[src/rtl/reflet_run_pkg.sv]
// Shared definitions for the Reflet run controller: FSM state encoding and
// default timing parameters.
package reflet_run_pkg;

   typedef enum logic [1:0] {
      ST_IDLE = 2'd0,
      ST_HOLD = 2'd1,
      ST_RUN  = 2'd2,
      ST_DONE = 2'd3
   } run_state_e;

   localparam int DEFAULT_RESET_DELAY = 50;
   localparam int DEFAULT_TIMEOUT     = 1000;

   // The hold counter counts RESET_DELAY-1 down to 0.
   function automatic int hold_width(input int delay);
      return (delay > 1) ? $clog2(delay) : 1;
   endfunction

endpackage

[src/rtl/reflet_sat_counter.sv]
// Up-counter with synchronous clear and increment enable; optionally holds at
// all-ones instead of wrapping. Exposes its next value for same-cycle decisions.
module reflet_sat_counter #(
   parameter int   W        = 8,
   parameter logic SATURATE = 1'b1
) (
   input  logic         clk,
   input  logic         reset,
   input  logic         clr,
   input  logic         inc,
   output logic [W-1:0] count,
   output logic [W-1:0] count_next
);

   logic [W-1:0] count_q, count_d;
   logic         at_max;

   assign at_max = &count_q;

   always_comb begin
      count_d = count_q;
      if (clr) begin
         count_d = '0;
      end else if (inc && !(SATURATE && at_max)) begin
         count_d = count_q + 1'b1;
      end
   end

   always_ff @(posedge clk or negedge reset) begin
      if (!reset) begin
         count_q <= '0;
      end else begin
         count_q <= count_d;
      end
   end

   assign count      = count_q;
   assign count_next = count_d;

endmodule

[src/rtl/reflet_run_ctrl.sv]
// Run controller for the Reflet CPU: holds the CPU in reset, then gates its
// enable in free-run or single-step mode until quit, timeout or abort.
module reflet_run_ctrl
   import reflet_run_pkg::*;
#(
   parameter int RESET_DELAY = DEFAULT_RESET_DELAY,
   parameter int TIMEOUT     = DEFAULT_TIMEOUT,
   parameter int CYC_W       = 16,
   parameter int DBG_W       = 8
) (
   input  logic             clk,
   input  logic             reset,
   input  logic             start,
   input  logic             abort,
   input  logic             step_mode,
   input  logic             step,
   input  logic [DBG_W-1:0] expected_debug,
   input  logic             quit,
   input  logic             debug,
   output logic             cpu_reset,
   output logic             cpu_enable,
   output logic             running,
   output logic             done,
   output logic             pass,
   output logic             timed_out,
   output logic [CYC_W-1:0] cycle_count,
   output logic [DBG_W-1:0] debug_count
);

   localparam int               HOLD_W    = hold_width(RESET_DELAY);
   localparam logic [HOLD_W-1:0] HOLD_LOAD = HOLD_W'(RESET_DELAY - 1);
   localparam logic [CYC_W-1:0]  CYC_LIMIT = CYC_W'(TIMEOUT);

   run_state_e        state_q, state_d;
   logic [HOLD_W-1:0] hold_q, hold_d;
   logic              cpu_reset_q, cpu_reset_d;
   logic              cpu_enable_q, cpu_enable_d;
   logic              done_q, done_d;
   logic              pass_q, pass_d;
   logic              timed_out_q, timed_out_d;

   logic             launch, run_en, cyc_inc, dbg_inc, hit_timeout;
   logic [CYC_W-1:0] cyc_next;
   logic [DBG_W-1:0] dbg_next;

   // A cycle counts only when the CPU was actually enabled and no abort lands on it.
   always_comb begin
      launch      = start && !abort && (state_q == ST_IDLE || state_q == ST_DONE);
      run_en      = (state_q == ST_RUN) && cpu_enable_q && !abort;
      cyc_inc     = run_en;
      dbg_inc     = run_en && debug;
      hit_timeout = cyc_inc && (cyc_next == CYC_LIMIT);
   end

   reflet_sat_counter #(.W(CYC_W), .SATURATE(1'b1)) u_cycle_cnt (
      .clk        (clk),
      .reset      (reset),
      .clr        (launch),
      .inc        (cyc_inc),
      .count      (cycle_count),
      .count_next (cyc_next)
   );

   reflet_sat_counter #(.W(DBG_W), .SATURATE(1'b1)) u_debug_cnt (
      .clk        (clk),
      .reset      (reset),
      .clr        (launch),
      .inc        (dbg_inc),
      .count      (debug_count),
      .count_next (dbg_next)
   );

   always_comb begin
      state_d     = state_q;
      hold_d      = hold_q;
      pass_d      = pass_q;
      timed_out_d = timed_out_q;

      if (abort) begin
         state_d = ST_IDLE;
      end else begin
         case (state_q)
            ST_IDLE, ST_DONE: begin
               if (start) begin
                  state_d     = ST_HOLD;
                  hold_d      = HOLD_LOAD;
                  pass_d      = 1'b0;
                  timed_out_d = 1'b0;
               end
            end
            ST_HOLD: begin
               if (hold_q == '0) begin
                  state_d = ST_RUN;
               end else begin
                  hold_d = hold_q - 1'b1;
               end
            end
            ST_RUN: begin
               // quit takes priority over a timeout landing on the same cycle
               if (quit) begin
                  state_d     = ST_DONE;
                  pass_d      = (dbg_next == expected_debug);
                  timed_out_d = 1'b0;
               end else if (hit_timeout) begin
                  state_d     = ST_DONE;
                  pass_d      = 1'b0;
                  timed_out_d = 1'b1;
               end
            end
            default: state_d = ST_IDLE;
         endcase
      end

      // Outputs are derived from the next state so they are registered alongside it.
      cpu_reset_d  = (state_d == ST_RUN) || (state_d == ST_DONE);
      cpu_enable_d = (state_d == ST_RUN) && (!step_mode || step);
      done_d       = (state_d == ST_DONE);
   end

   always_ff @(posedge clk or negedge reset) begin
      if (!reset) begin
         state_q      <= ST_IDLE;
         hold_q       <= '0;
         cpu_reset_q  <= 1'b0;
         cpu_enable_q <= 1'b0;
         done_q       <= 1'b0;
         pass_q       <= 1'b0;
         timed_out_q  <= 1'b0;
      end else begin
         state_q      <= state_d;
         hold_q       <= hold_d;
         cpu_reset_q  <= cpu_reset_d;
         cpu_enable_q <= cpu_enable_d;
         done_q       <= done_d;
         pass_q       <= pass_d;
         timed_out_q  <= timed_out_d;
      end
   end

   assign cpu_reset  = cpu_reset_q;
   assign cpu_enable = cpu_enable_q;
   assign running    = (state_q == ST_RUN);
   assign done       = done_q;
   assign pass       = pass_q;
   assign timed_out  = timed_out_q;

endmodule

[config.mk]
export PLATFORM = ihp-sg13g2
export DESIGN_NAME = reflet_run_ctrl
export DESIGN_NICKNAME = d
export VERILOG_FILES = /design/src/rtl/reflet_run_pkg.sv /design/src/rtl/reflet_sat_counter.sv /design/src/rtl/reflet_run_ctrl.sv
export SDC_FILE = /design/constraint.sdc
export NUM_CORES = 1
export LEC_CHECK = 0
export BUFFER_PORTS_ARGS = -buffer_cell sg13g2_buf_2
export CAP_MARGIN = 20
export CORE_MARGIN = 25
export CORE_UTILIZATION = 41
export DETAILED_ROUTE_END_ITERATION = 7
export GPL_ROUTABILITY_DRIVEN = 0
export MAX_ROUTING_LAYER = Metal4
export PLACE_DENSITY = 0.65
export SLEW_MARGIN = 10
export SYNTH_ARGS = -nofsm -noshare
export SYNTH_HDL_FRONTEND = slang
export SYNTH_SLANG_ARGS = --single-unit
[constraint.sdc]
create_clock -name clk -period 1.86 [get_ports clk]
set_input_delay 0.186 -clock clk [delete_from_list [all_inputs] [get_ports clk]]
set_output_delay 0.186 -clock clk [all_outputs]
set_load 0.005 [all_outputs]
==> results.md, run 1 <==
* Status: finished, final reports clean
* CP startpoint kind: flip-flop
* Actual slew at the worst max-slew pin at about 250 ps
* Grt Metal2 use at 0.1245
* Share of cells above drive strength 1 at 0.2031
* Drt pass-1 iters at 4
* Reg2Reg Setup Slack at 150 ps
* I/O Buffers at 45
* GRT Metal4 Usage at 0.0004244
* Final setup violation count at 0
* P&R area growth vs syn at 17.61%
* CTS tree: done
* Total CTS buffers at 9
* CTS Buffer Depth at 2
* WP data required at 1980 ps
* Setup TNS at 0 ps
* Synth area leader: dfrbpq_1
* Largest net degree at the start of global routing at 9
* Fin. max-slew vios at 0
* Maximum vdd drop at about 3.5 mV
* First-pass GRT wire length at ~13000 µm
* Crit path max fanout at 6
* Tmin final at between 1500 and 2000 ps
* WL final at about 8300 µm
* Clock root cell: buf_4
* Die X at approximately 150 µm
* Die ar. at 21630 µm²
* Post-synth cell types at 38
* Detail Route Antenna Nets at 0
* Cell area after layout at around 4500 µm²
* Wire per inst at 25.56 µm
* Commonest cells post-synth: 36 x dfrbpq_1, 20 x a21oi_1, 20 x nor3_1
* IO Count at 46
* Fill cell count at 560
* Synth Flop Type: dfrbpq_1
* HP Class: in2reg
* Ys Warns at 1
* Clk slew on worst S/H paths at around 40 ps
* Via density at between 6 and 7
* Final Cycle Share at 0.9169
* Synth top area cells: dfrbpq_1 46%, a21oi_1 4.7%, nor3_1 4.7%
* FF/Latch Area at about 1800 µm²
* Yosys top cell area share at 0.4563
* DRC at 0
* GRT Max-Usage Layer: Metal2
* Initial Util at 0.4239
* WS Path Type: reg2reg
* Clock Latency Late Sink at between 200 and 250 ps
* Metal3 usage at 0.09233
* Yosys reg bits at 36
* Well tap count at 0
* Grt total ovfl at 0
* Hold Violations, Final at 0
* Slew headroom at 0.9018
* Placement Cell Area at 4331 µm²
* Post-layout net count at ~340
* Avg Inst Size Synth at roughly 16 µm²
* RSZ-0062 raised after global routing: no
* CP Capture Type: flip-flop
* Initial drt markers at 140
* Fmax at ~0.59 GHz
* DP HPWL at 6533 µm
* # hold bufs at CTS at 0
* # diodes at 0
* Layout Skew at 4.626 ps
* Top-count cell post-synth: dfrbpq_1
* Register area share after synthesis at 0.4563
* Leakage at 300.7 nW
* Multi-input gate area at around 1900 µm²
* FP Rows at 25
* Max-fanout violation count at 0
* DIE HEIGHT at roughly 150 µm
* Pwr Density at between 300 and 400 nW/µm²
* Syn_nets at between 200 and 300
* # Max-Cap Violations at 0
* Via count at about 2000
* Vias in the first global route at 2059
* Core ar. at 9117 µm²
* Post-Syn Instances at 246
* Crit path arrival time at around 1800 ps
* CTS H-tree depth at 3
* All-layer global routing usage at 0.07426
* CTS Sinks at 36
* Cell area after synthesis at a little under 4000 µm²
* Initial antenna violation count at 0
[where the power goes]
part	switching, W	total (W)	internal [W]
sequential	0.0000188	0.00111	0.00109
combinational	0.0000662	0.000113	0.0000472
clock	0.000190	0.000373	0.000184
total	0.000275	0.00159	0.00132
[area by class of cell]
cell class | instances | share of cell area
Timing Repair Buffer | 69 | 0.1285
Clock inverter | 4 | 0.004790
Inverter | 20 | 0.02675
Multi-Input combinational cell | 187 | 0.4232
Sequential cell | 36 | 0.3880
Clock buffer | 9 | 0.02874
[kinds of logic (layout without fill, tap and decap cells)]
logic type | Yosys count | count (layout) | synth area share
and+or+nand+nor | 128 | 128 | 0.3263
AOI/OAI and AO/OA | 44 | 44 | 0.1080
DFF | 36 | 36 | 0.4563
buffers and inverters | 23 | 102 | 0.04883
xor gates and xnor gates | 11 | 11 | 0.04131
muxes | 4 | 4 | 0.01925
[worst max-delay path: stages (launching register included)]
cell and delay [ps]:
dfrbpq_1 240, and4_2 230, nand4_1 190, buf_1 130, or3_2 180, nand3_1 60
nand4_1 180, o21ai_1 200, mux2_1 190
[worst paths after layout]
path                                           start               endpoint  cells past startpoint
worst max-delay path            u_cycle_cnt.count[1]                   pass                      8
worst max register to register  u_cycle_cnt.count[1]                   pass                      8
min in group asynchronous                      reset  u_cycle_cnt.count[12]                      1
worst min register to register             hold_q[3]              hold_q[3]                      2
max in group asynchronous                      reset              cpu_reset                      3
worst min-delay path                            step             cpu_enable                      3
[through the flow]
step                      hold WS [ps]  cells  setup WS [ps]  utilization  total power, W
after global placement           286.3    305          119.1       0.4750        0.001230
after detailed placement         281.4    305          126.4       0.4750        0.001232
final                            139.1    325          154.5       0.4985        0.001593
after global routing             125.7    325          33.38       0.4985        0.001660
after CTS                        135.9    318          96.13       0.4917        0.001598
after floorplan                  260.6    246          346.0            -        0.001185
[repair_timing]
action,CTS,global route
setup endpoints to repair,0,3
setup buffers,0,7
resized for setup,0,1
endpoints found under the hold margin,0,0
[layout by cell type, fill, tap and decap left out, types with 5 or more instances in the layout]
cell type,synthesis,routed
nand3_1,9,9
nor2b_1,5,5
nor3_1,20,20
a21oi_1,20,20
inv_1,19,23
nand4_1,11,11
buf_1,1,23
nand2_1,15,15
xnor2_1,7,7
and2_1,9,9
nor2_1,19,19
buf_2,0,46
and3_1,7,7
buf_4,1,9
o21ai_1,19,19
or3_1,6,6
nand2b_1,5,5
dfrbpq_1,36,36
[state kept, by name, summed over array words and instances, names as in the netlist]
signal             flops
cpu_enable             1
cpu_reset              1
done                   1
hold_q                 6
pass                   1
state_q                1
timed_out              1
u_cycle_cnt.count     16
u_debug_cnt.count      8
[routing by layer]
| metal | wire length, µm | vias up |
|---|---|---|
| Metal1 | - | 1060 |
| Metal4 | 118 | 0 |
| Metal5 | 0 | - |
| Metal3 | 4016 | 18 |
| Metal2 | 4173 | 920 |
No activity file was read; power rests on OpenSTA's default activity.
==> run 2, diff against run 1 <==
--- a/config.mk
+++ b/config.mk
@@ -5,6 +5,7 @@
 export SDC_FILE = /design/constraint.sdc
 export NUM_CORES = 1
 export LEC_CHECK = 0
+export ABC_AREA = 1
 export BUFFER_PORTS_ARGS = -buffer_cell sg13g2_buf_2
 export CAP_MARGIN = 20
 export CORE_MARGIN = 25
==> run 2 against run 1 <==
Against the previous run:
- final area down 1.6%
- worst hold slack lost 45 ps
- critical endpoint is now cpu_enable
- power fell by 2.0%
==> results.md, run 2 <==
* Commonest cells post-synth: 58 x nand2_1, 45 x nor2_1, 43 x inv_1, 36 x dfrbpq_1, 21 x nand3_1
* Post-Syn Instances at 286 (+16%)
* Detail Route Antenna Nets at 0 (unchanged)
* Syn_nets at 302 (+15%)
* WS Path Type: reg2reg
* CTS tree: done
* Max-fanout violation count at 0 (unchanged)
* Reg2Reg Setup Slack at 120 ps (-40 ps)
* WP data required at 1950 ps (-30 ps)
* Vias in the first global route at 2014 (-2.2%)
* Actual slew at the worst max-slew pin at 275.9 ps (+29.67 ps)
* Post-synth cell types at 24 (-37%)
* Most common cell after layout, fill and taps aside: nand2_1
* Wire per inst at 21.63 µm (-15%)
* Layout Skew at 3.671 ps (-0.9546 ps)
* Initial Util at 0.4183 (-0.005589)
* Fin. max-slew vios at 0 (unchanged)
* WL Metal3 at 3495 µm (-13%)
* Min-delay src: abort
* Cell area after layout at 4474 µm² (-1.6%)
* Setup TNS at 0 ps (unchanged)
* Via count at 1975 (-1.2%)
* CTS Sinks at 36 (unchanged)
* CTS Buffer Depth at 2 (unchanged)
* Post-layout net count at 375 (+11%)
* Hold Violations, Final at 0 (unchanged)
* Metal4 routed WL at 133 µm (+13%)
* HP Class: in2reg
* Worst R2R Start: u_cycle_cnt.count[2]
* P&R area growth vs syn at 18.50%
* Avg Inst Size Synth at 13.20 µm² (-16%)
* CTS H-tree depth at 3 (unchanged)
* Clock Latency Late Sink at 230 ps (about the same)
* Register area share after synthesis at 0.4671 (+0.01075)
* Share of cells above drive strength 1 at 0.1994 (-0.003631)
* Fmax at 0.5735 GHz (-2.2%)
* Drt pass-1 iters at 4 (unchanged)
* FP Rows at 25 (unchanged)
* Final core utilization at 0.4957 (-0.002829)
* Crit path max fanout at 6 (unchanged)
* Final Cycle Share at 0.9374 (+0.02046)
* Clk slew on worst S/H paths at 40 ps (about the same)
* Ys Warns at 1 (unchanged)
* First-pass GRT wire length at 12120 µm (-6.0%)
* CP startpoint kind: flip-flop
* Total CTS buffers at 9 (unchanged)
* Number of cells on the worst reg-to-reg path at 14 (+6)
* FF-to-FF End: cpu_enable
* Synth top area cells: dfrbpq_1 47%, nand2_1 11%, nor2_1 8.6%
* CP Capture Type: flip-flop
* Most frequent cells in the layout: 58 x nand2_1, 47 x inv_1, 46 x buf_2
* Yosys top cell area share at 0.4671 (+0.01075)
* Grt total ovfl at 0 (unchanged)
* Core ar. at 9027 µm² (-1.0%)
* Yosys reg bits at 36 (unchanged)
* # diodes at 0 (unchanged)
* WL Metal2 at 4180 µm (+0.17%)
* DP HPWL at 6345 µm (-2.9%)
* WL final at 7810 µm (-6.0%)
* I/O Buffers at 45 (unchanged)
* Final setup violation count at 0 (unchanged)
* Well tap count at 0 (unchanged)
* Die ar. at 21310 µm² (-1.5%)
* Maximum vdd drop at 2.359 mV (-33%)
* Pwr Density at 348.8 nW/µm² (-0.47%)
* Synth Flop Type: dfrbpq_1
* Via density at 5.471 (-11%)
* # Max-Cap Violations at 0 (unchanged)
* Fill cell count at 586 (+4.6%)
* WHS Endpoint: state_q[0]
* Placement Cell Area at 4264 µm² (-1.5%)
* Top-count cell post-synth: nand2_1
* Slew headroom at 0.8899 (-0.01183)
* CP startpoint: u_cycle_cnt.count[2]
* Synth area leader: dfrbpq_1
* Initial antenna violation count at 0 (unchanged)
* Crit path arrival time at 1840 ps (+20 ps)
* IO Count at 46 (unchanged)
* Die X at 146.0 µm (-0.76%)
* Status: finished, final reports clean
* Cell area after synthesis at 3776 µm² (-2.3%)
* Largest net degree at the start of global routing at 9 (unchanged)
* Hold-critical path depth at 2 (-1)
* All-layer global routing usage at 0.07104 (-0.003215)
* Tmin final at 1744 ps (+38.05 ps)
* DRC at 0 (unchanged)
* Max FFs per register at 16 (unchanged)
* # hold bufs at CTS at 0 (unchanged)
* Initial drt markers at 92 (-34%)
* Clock root cell: buf_4
* Leakage at 294.3 nW (-2.1%)
* DIE HEIGHT at 146.0 µm (-0.76%)
run 2: cell count changes after synthesis, sizes merged, moves of 5 or more:
cell / previous run / this run
or3: 7 / 0
xnor2: 7 / 1
and2: 9 / 1
nand4: 11 / 4
nand2: 16 / 62
and3: 7 / 0
inv: 20 / 46
nor4: 5 / 0
nand3: 9 / 21
nor3: 21 / 10
o21ai: 19 / 12
nor2: 19 / 48
run 2: repair_timing:
item / in CTS / in global routing
endpoints found under the setup margin: 0 / 5
setup buffers: 0 / 6
hold endpoints to repair: 0 / 0
gates resized for setup: 0 / 1
run 2: metrics by stage:
| stage | hold slack [ps] | worst slack (ps) | power (W) | std cells |
|---|---|---|---|---|
| after detailed placement | 290.4 | 57.18 | 0.001212 | 342 |
| after global routing | 81.17 | -24.23 | 0.001629 | 361 |
| after CTS | 86.33 | 70.95 | 0.001574 | 355 |
| final | 94.41 | 116.5 | 0.001561 | 361 |
| after global placement | 281.8 | 139.3 | 0.001209 | 342 |
| after floorplan | 238.7 | 414.5 | 0.001169 | 286 |
run 2: layout make-up:
cell class | count | area, µm² | area share
multi-input cells | 203 | 1751 | 0.3913
clock buffers | 9 | 130.6 | 0.02920
repair buffers | 63 | 547.9 | 0.1225
inverters | 46 | 259.5 | 0.05799
clock inverters | 4 | 21.77 | 0.004866
flip-flops and latches | 36 | 1764 | 0.3942
run 2: worst max path at each step:
stage                            end  slack [ps]  cells after the start
after floorplan                 pass         410                     13
after global placement          pass         140                     15
after detailed placement        pass          60                     15
after CTS                       pass          70                     13
after global routing      cpu_enable         -20                     14
final                     cpu_enable         120                     14
run 2: logic make-up (layout without fill, tap and decap cells):
group,count (synthesis),count (layout),share of synthesized area
xor gates and xnor gates,5,5,0.01922
buffers and inverters,47,122,0.07112
DFF,36,36,0.4671
and+or+nand+nor,166,166,0.3633
AOI/OAI and AO/OA,32,32,0.07928
run 2: per-layer routing:
layer | part of all wire | vias to the layer above | track usage
Metal3 | 0.45 | 28 | 0.08111
Metal2 | 0.54 | 869 | 0.1289
Metal5 | 0 | - | -
Metal4 | 0.017 | 0 | 0
Metal1 | - | 1078 | -
run 2: where the power goes:
| group | internal [W] | switching [W] | total [W] |
|---|---|---|---|
| registers | 0.00108 | 0.0000103 | 0.00109 |
| logic | 0.0000430 | 0.0000637 | 0.000107 |
| clock network | 0.000183 | 0.000179 | 0.000362 |
| total | 0.00131 | 0.000253 | 0.00156 |
run 2: critical path, cell delays in order (launching register included):
cell and delay (ps):
dfrbpq_1 210, nand2_1 100, nor2_1 160, nand2_1 170, nor2b_2 130, buf_1 120
nand4_1 160, nand2b_1 70, nand2_1 80, nand2_1 60, nor2_1 40, nand3_1 50
buf_4 110, nand2_1 50, nor3_1 100
==> run 3, diff against run 2 <==
--- a/config.mk
+++ b/config.mk
@@ -8,12 +8,15 @@
 export ABC_AREA = 1
 export BUFFER_PORTS_ARGS = -buffer_cell sg13g2_buf_2
 export CAP_MARGIN = 20
+export CELL_PAD_IN_SITES_DETAIL_PLACEMENT = 2
+export CELL_PAD_IN_SITES_GLOBAL_PLACEMENT = 2
 export CORE_MARGIN = 25
-export CORE_UTILIZATION = 41
+export CORE_UTILIZATION = 34
 export DETAILED_ROUTE_END_ITERATION = 7
 export GPL_ROUTABILITY_DRIVEN = 0
 export MAX_ROUTING_LAYER = Metal4
-export PLACE_DENSITY = 0.65
+export PLACE_DENSITY = 0.84
+export SETUP_SLACK_MARGIN = 0.4
 export SLEW_MARGIN = 10
 export SYNTH_ARGS = -nofsm -noshare
 export SYNTH_HDL_FRONTEND = slang
==> run 3 against run 2 <==
Against the previous run:
- clock power is 5.5% higher
- register-to-register slack better by 110 ps
- flip-flop and latch count stayed put
- final area is 9.9% higher
==> results.md, run 3 (synthesis results as in run 2) <==
* Status: finished, final reports clean
* Maximum vdd drop at 3.804 mV (+61%)
* Fin. max-slew vios at 0 (unchanged)
* Grt total ovfl at 0 (unchanged)
* Via density at 5.576 (+1.9%)
* IO Count at 46 (unchanged)
* Layout Skew at 7.849 ps (+4.178 ps)
* P&R area growth vs syn at 30.27%
* DIE HEIGHT at 155.4 µm (+6.5%)
* Setup TNS at 0 ps (unchanged)
* HP Class: in2reg
* Total CTS buffers at 9 (unchanged)
* Wire per inst at 28.02 µm (+29%)
* Well tap count at 0 (unchanged)
* CP startpoint kind: flip-flop
* Fmax at 0.6136 GHz (+7.0%)
* Detail Route Antenna Nets at 0 (unchanged)
* Clock root cell: buf_4
* Crit path max fanout at 7 (+1)
* CTS Buffer Depth at 2 (unchanged)
* Hold Slack at 101.1 ps (+6.649 ps)
* Leakage at 370.3 nW (+26%)
* CTS Sinks at 36 (unchanged)
* Actual slew at the worst max-slew pin at 249.7 ps (-26.24 ps)
* Max FFs per register at 16 (unchanged)
* # diodes at 0 (unchanged)
* First-pass GRT wire length at 16140 µm (+33%)
* Die X at 155.4 µm (+6.5%)
* Final setup violation count at 0 (unchanged)
* I/O Buffers at 45 (unchanged)
* Most frequent cells in the layout: 52 x buf_2, 47 x nand2_1, 45 x inv_1
* Clk slew on worst S/H paths at 40 ps (about the same)
* # hold bufs at CTS at 0 (unchanged)
* Pwr Density at 323.9 nW/µm² (-7.2%)
* Core ar. at 10680 µm² (+18%)
* Share of cells above drive strength 1 at 0.3157 (+0.1162)
* Via count at 2208 (+12%)
* Drt pass-1 iters at 4 (unchanged)
* DP HPWL at 7806 µm (+23%)
* Most common cell after layout, fill and taps aside: buf_2
* Vias in the first global route at 2365 (+17%)
* CTS tree: done
* Largest net degree at the start of global routing at 9 (unchanged)
* WS Path Type: reg2reg
* Hold Violations, Final at 0 (unchanged)
* All-layer global routing usage at 0.08480 (+0.01376)
* DRC at 0 (unchanged)
* Tmin final at 1630 ps (-113.9 ps)
* Initial Util at 0.3536 (-0.06474)
* Clock Latency Late Sink at 230 ps (about the same)
* WL final at 11090 µm (+42%)
* # Max-Cap Violations at 0 (unchanged)
* Slew headroom at 0.9004 (+0.01047)
* Initial drt markers at 103 (+12%)
* RSZ-0062 raised after global routing: yes
* CP Capture Type: flip-flop
* WP data required at 1950 ps (about the same)
* Final Cycle Share at 0.8762 (-0.06121)
* CTS H-tree depth at 3 (unchanged)
* Initial antenna violation count at 0 (unchanged)
* Post-layout net count at 410 (+9.3%)
* Crit path arrival time at 1720 ps (-120 ps)
* Die ar. at 24140 µm² (+13%)
* Max-fanout violation count at 0 (unchanged)
* FP Rows at 27 (+8.0%)
## run 3: per-layer routing
metal / up-vias / share of wire / track usage / wire length [µm]
Metal4: 0 / 0.016 / 0 / 180
Metal3: 35 / 0.42 / 0.09398 / 4661
Metal5: - / 0 / - / 0
Metal1: 1147 / - / - / -
Metal2: 1026 / 0.56 / 0.1577 / 6253
## run 3: critical path: stages (launching register included)
cell and delay, ps:
dfrbpq_2 200, nand3_1 50, buf_4 110, nor3_2 50
buf_1 80, nand2_2 80, buf_1 90, nand3_1 110
nand2b_1 80, nand2_1 110, nor2_2 110, nand2_2 80
nor2_2 50, nand3_1 70, buf_2 110, a22oi_1 110
## run 3: metrics by stage
stage / util / total power, W / std cells / setup WS, ps / area, µm²
3_5_place_dp: 0.4015 / 0.001218 / 345 / 128.8 / 4287
6_report: 0.4606 / 0.001593 / 396 / 230.3 / 4919
3_3_place_gp: 0.4015 / 0.001212 / 345 / 128.3 / 4287
4_1_cts: 0.4427 / 0.001597 / 380 / 321.4 / 4728
2_1_floorplan: - / 0.001169 / 286 / 414.5 / 3776
5_1_grt: 0.4606 / 0.001651 / 396 / 61.44 / 4919
## run 3: path summary, 6_finish.rpt
check,from,endpoint,slack [ps],depth (start not counted)
min,abort,state_q[0],100,2
max reg2reg,u_cycle_cnt.count[9],timed_out,230,15
min reg2reg,pass,pass,300,2
min in group asynchronous,reset,u_cycle_cnt.count[5],200,1
max in group asynchronous,reset,hold_q[0],1210,3
max,u_cycle_cnt.count[9],timed_out,230,15
## run 3: what timing repair did
item	4_1_cts	5_1_grt
gates resized for setup	33	19
pin swaps	19	19
setup endpoints to repair	5	6
endpoints found under the hold margin	0	0
setup buffers	22	16
## run 3: report_power, final
part / internal, W / switching, W
registers: 0.00108 / 0.0000116
logic: 0.0000458 / 0.0000721
clock network: 0.000184 / 0.000197
## run 3: cell type report
cell class                 instances  area [µm²]
sequential                        36        1784
multi-input combinational        203        1876
fill                             749        5761
inverter                          46       263.1
clock inverter                     4       21.77
timing repair buffer              98       843.7
clock buffer                       9       130.6
